## src/rtl/sdram_frame_reader.sv

```systemverilog
// Avalon-MM read master streaming one frame buffer from SDRAM through a credit-limited pixel FIFO.
// Optional FRAME_LOOP_EN: continuous frame refresh, wrapping to the base address without a new start.
module sdram_frame_reader #(
   parameter int                      ADDRESSWIDTH = 32,
   parameter int                      DATAWIDTH    = 32,
   parameter logic [ADDRESSWIDTH-1:0] BASE_ADDR    = 32'h0800_0000,
   parameter int                      FRAME_WORDS  = 307200,
   parameter int                      FIFO_DEPTH   = 64
) (
   input  logic                    clk,
   input  logic                    reset_n,
   input  logic                    start,
   output logic                    busy,
   output logic                    done,
   output logic [ADDRESSWIDTH-1:0] master_address,
   output logic                    master_read,
   input  logic [DATAWIDTH-1:0]    master_readdata,
   input  logic                    master_readdatavalid,
   input  logic                    master_waitrequest,
   output logic [DATAWIDTH-1:0]    pix_data,
   output logic                    pix_valid,
   input  logic                    pix_ready
);

   localparam int IW = $clog2(FRAME_WORDS + 1);
   localparam int PW = (FIFO_DEPTH > 1) ? $clog2(FIFO_DEPTH) : 1;
   localparam int CW = $clog2(FIFO_DEPTH + 1);

   localparam logic [IW-1:0]           LAST_IDX  = IW'(FRAME_WORDS - 1);
   localparam logic [IW-1:0]           ISSUE_ONE = IW'(1);
   localparam logic [CW-1:0]           CNT_ONE   = CW'(1);
   localparam logic [CW:0]             DEPTH_C   = (CW + 1)'(FIFO_DEPTH);
   localparam logic [PW-1:0]           PTR_ONE   = PW'(1);
   localparam logic [ADDRESSWIDTH-1:0] ADDR_STEP = ADDRESSWIDTH'(4);

   typedef enum logic [1:0] {
      ST_IDLE  = 2'd0,
      ST_READ  = 2'd1,
      ST_DRAIN = 2'd2
   } state_t;

   state_t                  state_r, state_s;
   logic [IW-1:0]           issued_r, issued_s;
   logic [ADDRESSWIDTH-1:0] addr_r, addr_s;
   logic                    read_r, read_s;
   logic                    busy_r, busy_s;
   logic                    done_r, done_s;
   logic [CW-1:0]           in_flight_r, in_flight_s;
   logic [CW-1:0]           count_r, count_s;

   logic [DATAWIDTH-1:0]    mem_r [FIFO_DEPTH];
   logic [PW-1:0]           wr_ptr_r, rd_ptr_r;
   logic [DATAWIDTH-1:0]    head_r;
   logic                    head_valid_r, head_valid_s;

   logic accept_s, push_s, pop_s, start_ok_s;
   logic stored_empty_s, load_head_s, from_mem_s, bypass_s, write_mem_s;

`ifdef FRAME_LOOP_EN
   logic [IW-1:0] popped_r, popped_s;
`endif

   assign accept_s       = read_r & ~master_waitrequest;
   assign push_s         = master_readdatavalid & (state_r != ST_IDLE);
   assign pop_s          = head_valid_r & pix_ready;
   assign start_ok_s     = start & (state_r == ST_IDLE) & ~done_r;

   // The head register is the FIFO output; the array only holds words queued behind it.
   assign stored_empty_s = (wr_ptr_r == rd_ptr_r);
   assign load_head_s    = ~head_valid_r | pop_s;
   assign from_mem_s     = load_head_s & ~stored_empty_s;
   assign bypass_s       = load_head_s & stored_empty_s & push_s;
   assign write_mem_s    = push_s & ~bypass_s;

   assign busy           = busy_r;
   assign done           = done_r;
   assign master_address = addr_r;
   assign master_read    = read_r;
   assign pix_data       = head_r;
   assign pix_valid      = head_valid_r;

   // Next-value of the outstanding-read credit and total FIFO occupancy (head included).
   always_comb begin
      in_flight_s = in_flight_r;
      count_s     = count_r;
      case ({accept_s, push_s})
         2'b10:   in_flight_s = in_flight_r + CNT_ONE;
         2'b01:   in_flight_s = in_flight_r - CNT_ONE;
         default: in_flight_s = in_flight_r;
      endcase
      case ({push_s, pop_s})
         2'b10:   count_s = count_r + CNT_ONE;
         2'b01:   count_s = count_r - CNT_ONE;
         default: count_s = count_r;
      endcase
   end

   // Head-valid next value: refill from the array, bypass a fresh return, or go empty.
   always_comb begin
      head_valid_s = head_valid_r;
      if (load_head_s) begin
         head_valid_s = ~stored_empty_s | push_s;
      end else begin
         head_valid_s = 1'b1;
      end
   end

   // Frame control FSM: next state, address/issue counters, busy/done and read request.
   always_comb begin
      state_s  = state_r;
      issued_s = issued_r;
      addr_s   = addr_r;
      busy_s   = busy_r;
      done_s   = 1'b0;
      read_s   = 1'b0;
`ifdef FRAME_LOOP_EN
      popped_s = popped_r;
`endif
      case (state_r)
         ST_IDLE: begin
            if (start_ok_s) begin
               state_s  = ST_READ;
               busy_s   = 1'b1;
               issued_s = {IW{1'b0}};
               addr_s   = BASE_ADDR;
            end else begin
               state_s  = ST_IDLE;
            end
         end
         ST_READ: begin
            if (accept_s) begin
               if (issued_r == LAST_IDX) begin
`ifdef FRAME_LOOP_EN
                  addr_s   = BASE_ADDR;
                  issued_s = {IW{1'b0}};
`else
                  addr_s   = addr_r + ADDR_STEP;
                  issued_s = issued_r + ISSUE_ONE;
                  state_s  = ST_DRAIN;
`endif
               end else begin
                  addr_s   = addr_r + ADDR_STEP;
                  issued_s = issued_r + ISSUE_ONE;
               end
            end else begin
               state_s = ST_READ;
            end
         end
         ST_DRAIN: begin
            if ((in_flight_s == {CW{1'b0}}) && (count_s == {CW{1'b0}})) begin
               state_s = ST_IDLE;
               busy_s  = 1'b0;
               done_s  = 1'b1;
               addr_s  = BASE_ADDR;
            end else begin
               state_s = ST_DRAIN;
            end
         end
         default: begin
            state_s = ST_IDLE;
            busy_s  = 1'b0;
         end
      endcase

`ifdef FRAME_LOOP_EN
      // Continuous mode marks each frame boundary by counting pixels leaving the stream.
      if (pop_s) begin
         if (popped_r == LAST_IDX) begin
            popped_s = {IW{1'b0}};
            done_s   = 1'b1;
         end else begin
            popped_s = popped_r + ISSUE_ONE;
            done_s   = 1'b0;
         end
      end else begin
         popped_s = popped_r;
         done_s   = 1'b0;
      end
`endif

      // A stalled request is held unchanged; otherwise issue only while credit remains.
      if (read_r && master_waitrequest) begin
         read_s = 1'b1;
      end else if (state_s == ST_READ) begin
         read_s = (({1'b0, in_flight_s} + {1'b0, count_s}) < DEPTH_C);
      end else begin
         read_s = 1'b0;
      end
   end

   // Control and credit registers.
   always_ff @(posedge clk or negedge reset_n) begin
      if (!reset_n) begin
         state_r     <= ST_IDLE;
         issued_r    <= {IW{1'b0}};
         addr_r      <= BASE_ADDR;
         read_r      <= 1'b0;
         busy_r      <= 1'b0;
         done_r      <= 1'b0;
         in_flight_r <= {CW{1'b0}};
         count_r     <= {CW{1'b0}};
`ifdef FRAME_LOOP_EN
         popped_r    <= {IW{1'b0}};
`endif
      end else begin
         state_r     <= state_s;
         issued_r    <= issued_s;
         addr_r      <= addr_s;
         read_r      <= read_s;
         busy_r      <= busy_s;
         done_r      <= done_s;
         in_flight_r <= in_flight_s;
         count_r     <= count_s;
`ifdef FRAME_LOOP_EN
         popped_r    <= popped_s;
`endif
      end
   end

   // FIFO pointers and registered head.
   always_ff @(posedge clk or negedge reset_n) begin
      if (!reset_n) begin
         wr_ptr_r     <= {PW{1'b0}};
         rd_ptr_r     <= {PW{1'b0}};
         head_r       <= {DATAWIDTH{1'b0}};
         head_valid_r <= 1'b0;
      end else begin
         head_valid_r <= head_valid_s;
         if (write_mem_s) begin
            wr_ptr_r <= wr_ptr_r + PTR_ONE;
         end
         if (from_mem_s) begin
            head_r   <= mem_r[rd_ptr_r];
            rd_ptr_r <= rd_ptr_r + PTR_ONE;
         end else if (bypass_s) begin
            head_r   <= master_readdata;
         end
      end
   end

   // Array payload; validity is tracked by the pointers, so no reset is needed.
   always_ff @(posedge clk) begin
      if (write_mem_s) begin
         mem_r[wr_ptr_r] <= master_readdata;
      end
   end

endmodule
```

## config.mk

```make
export PLATFORM = asap7
export DESIGN_NAME = sdram_frame_reader
export DESIGN_NICKNAME = d
export VERILOG_FILES = /design/src/rtl/sdram_frame_reader.sv
export SDC_FILE = /design/constraint.sdc
export NUM_CORES = 2
export LEC_CHECK = 0
export ABC_CLOCK_PERIOD_IN_PS = 921
export BUFFER_PORTS_ARGS = -buffer_cell BUFx2_ASAP7_75t_R
export CAP_MARGIN = 15
export CELL_PAD_IN_SITES_DETAIL_PLACEMENT = 1
export CELL_PAD_IN_SITES_GLOBAL_PLACEMENT = 1
export CORE_MARGIN = 1
export CORE_UTILIZATION = 35
export CORNER = BC
export CTS_CLUSTER_DIAMETER = 25
export CTS_CLUSTER_SIZE = 30
export DETAILED_ROUTE_END_ITERATION = 6
export PLACE_DENSITY_LB_ADDON = 0.1
export SLEW_MARGIN = 40
export SYNTH_ARGS = -nofsm -noshare
export SYNTH_HDL_FRONTEND = slang
export SYNTH_SLANG_ARGS = --single-unit
```

## constraint.sdc

```tcl
# times in ps, capacitances in fF
create_clock -name clk -period 921 [get_ports clk]
set_clock_uncertainty 20 [all_clocks]
set_input_delay 184.2 -clock clk [delete_from_list [all_inputs] [get_ports clk]]
set_output_delay 184.2 -clock clk [all_outputs]
set_load 10 [all_outputs]
```

==> reports/qor.csv <==
metric;value;unit
status;completed;
synthTopCellsByCount;AO21x1, DFFHQNx1, NOR2x1;
grt_usage;10.8;%
synth_top_area_cell;DFFHQNx1;
avgSynthCellArea;0.124;um2
cp-start-kind;register;
whs;20.9;ps
drive_gt1_share;16.6;%
routedWlPerCell;3.46;um
drtIter0Drc;2074;
postSynth.asyncResetShare;5.23;%
crit_path_max_fanout;47;
antenna_left;0;
fillers;23600;
coreArea;4210;um2
synthToLayoutAreaGrowth;2.86;%
die_y;67.1;um
num_vias;101944;
first_pass_iters;5;
period_share;59.8;%
drc;0;
via_per_inst;8.37;
synth.distinct_cells;50;
worstPathCellList;INVx3 > BUFx6f > BUFx16f > BUFx16f > OA211x2 > OR3x1 > AND3x1 > OR3x1 > OA211x2 > OR3x1 > OA211x2;
hold_class;register to register;
post-cts-setup-buffers;0;
grt_pass1_vias;91383;
synth_ff_type;DFFHQNx1;
syn_area;1480;um2
cts_sinks;2161;
setup_tns;0;ps
slew_viol_final;0;
die-width;67.1;um
p_per_area;12000;nW/um2
numPortBuffers;103;
cts_max_level;3;
wl;42.1;mm
finalHoldViolCount;0;
gp_congestion;0.548;
cts-root-buf;BUFx16f;
diodes;0;
seq_area_frac_synth;43.2;%
cts_hold_buf;0;
fmax;1.82;GHz
netlist_instances;11996;
hpwlAfterDp;25.6;mm
cts_resized;0;
clk_pin_slew_worst_paths;20;ps
fin_crit;550;ps
rsz0062_at_grt;false;
nets;11477;
start_util;35.2;%
netlist_top_cells_area;DFFHQNx1, AO21x1, NOR2x1;
grt_max_degree;130;
clk_latency;106;ps
dieArea;4500;um2
grt_pass1_wl;59.5;mm
boundaryPins;106;
yosysWarnings;1;
rows;240;
max_cap_viol_count;0;
end_kind;register;
arrival;626;ps
required;996;ps
numCtsBuffers;86;
critPathKind;register to register;
cts_buffer_depth;4;
synth_seq_cells;2161;
tightest_slew;226;ps
cts_tree;built;
slew_headroom;29.5;%
grt.overflow.total;0;
crit_path_top_delay_cell;DFFASRHQNx1;
synth_most_common_cell;AO21x1;
ir_drop;4340;uV
post-route-util;36.2;%
setup_viol;0;
p_leak;963;nW
slowest_delay;99;ps
yosysTopAreaCellShare;40.3;%
sequential cells by signal (all words and copies together) (netlist names), 2 cells and up:
signal,cells
in_flight_r,7
master_address,30
mem_r,2048
wr_ptr_r,6
issued_r,19
state_r,2
pix_data,32
count_r,7
rd_ptr_r,6
path summary, 6_finish.rpt:
check	slack [ps]	startpoint	cells past startpoint	endpoint
max in group asynchronous	709	reset_n	3	pix_valid
min in group asynchronous	65	reset_n	1	master_address[9]
setup reg to reg	371	rd_ptr_r[0]	11	pix_data[26]
hold reg to reg	21	pix_data[16]	1	pix_data[16]
setup / recovery	371	rd_ptr_r[0]	11	pix_data[26]
hold / removal	21	pix_data[16]	1	pix_data[16]
placed cells by master, fill, tap and decap left out, drive strengths merged, types with 33 or more instances in the layout:
cell type | Yosys | layout
AO21 | 2179 | 2179
DFFHQN | 2048 | 2048
NOR2 | 2027 | 2027
INV | 1007 | 1007
NAND2 | 989 | 989
OA211 | 913 | 913
OR3 | 584 | 584
BUF | 1145 | 491
AND3 | 297 | 297
OA21 | 206 | 206
AND2 | 183 | 183
DFFASRHQN | 113 | 113
TIEHI | 1 | 113
OAI21 | 93 | 93
OR4 | 34 | 34
AO22 | 33 | 33
layout make-up:
type / instances / area [um2] / share of cell area (%)
well taps: 722 / 21.1 / 1.38
repair buffers: 385 / 60.9 / 3.99
clock inverters: 1 / 0.554 / 0.0363
multi-input cells: 7681 / 714 / 46.8
flip-flops and latches: 2161 / 640 / 42.0
tie cells: 115 / 5.03 / 0.330
inverters: 1007 / 44.3 / 2.90
clock buffers: 106 / 39.1 / 2.57
stage by stage:
| stage | power [mW] | instance area [um2] | worst slack [ps] | cells |
|---|---|---|---|---|
| final | 18.3 | 1520 | 371 | 12178 |
| after global routing | 18.9 | 1520 | 375 | 12178 |
| after CTS | 18.3 | 1500 | 374 | 12105 |
| after detailed placement | 15.8 | 1460 | 345 | 11998 |
| after global placement | 15.8 | 1450 | 346 | 11951 |
| after floorplan | 14.7 | 1490 | 411 | 12109 |
where the power goes:
part	total [mW]	leakage, nW	switching [mW]	internal (mW)
clock network	2.48	40.5	1.20	1.28
logic	8.31	634	3.91	4.40
registers	7.50	288	1.20	6.30
worst max-delay path: cells and delay by family (launching register included):
kind / cells / cell delay, ps
AO/OA/AOI/OAI: 3 / 119
buffers and inverters: 4 / 145
flip-flops: 1 / 99
AND/OR/NAND/NOR: 4 / 87
routing by layer:
layer  track usage (%)  vias to the layer above  wire length, um  share of wire (%)
M1                   -                    38111                -                  -
M2                27.0                    60037            18800                 45
M3                23.0                     3552            20700                 49
M4                1.48                      244             2210                5.2
M5               0.826                        0              388               0.92
M6                   0                        0                0                  0
M7                   0                        -                0                  0
cell families (layout without fill, tap and decap cells):
| logic type | after synthesis | after routing | synth area share, % |
|---|---|---|---|
| and+or+nand+nor | 4174 | 4174 | 24.8 |
| AOI/OAI and AO/OA | 3474 | 3474 | 22.9 |
| DFF | 2161 | 2161 | 43.2 |
| buffers and inverters | 2152 | 1499 | 8.67 |
| xor gates and xnor gates | 30 | 30 | 0.326 |
| adders and majority gates | 3 | 3 | 0.0364 |
| other | 2 | 115 | 0.00590 |
Note: power is estimated with default switching activity, not from simulation.
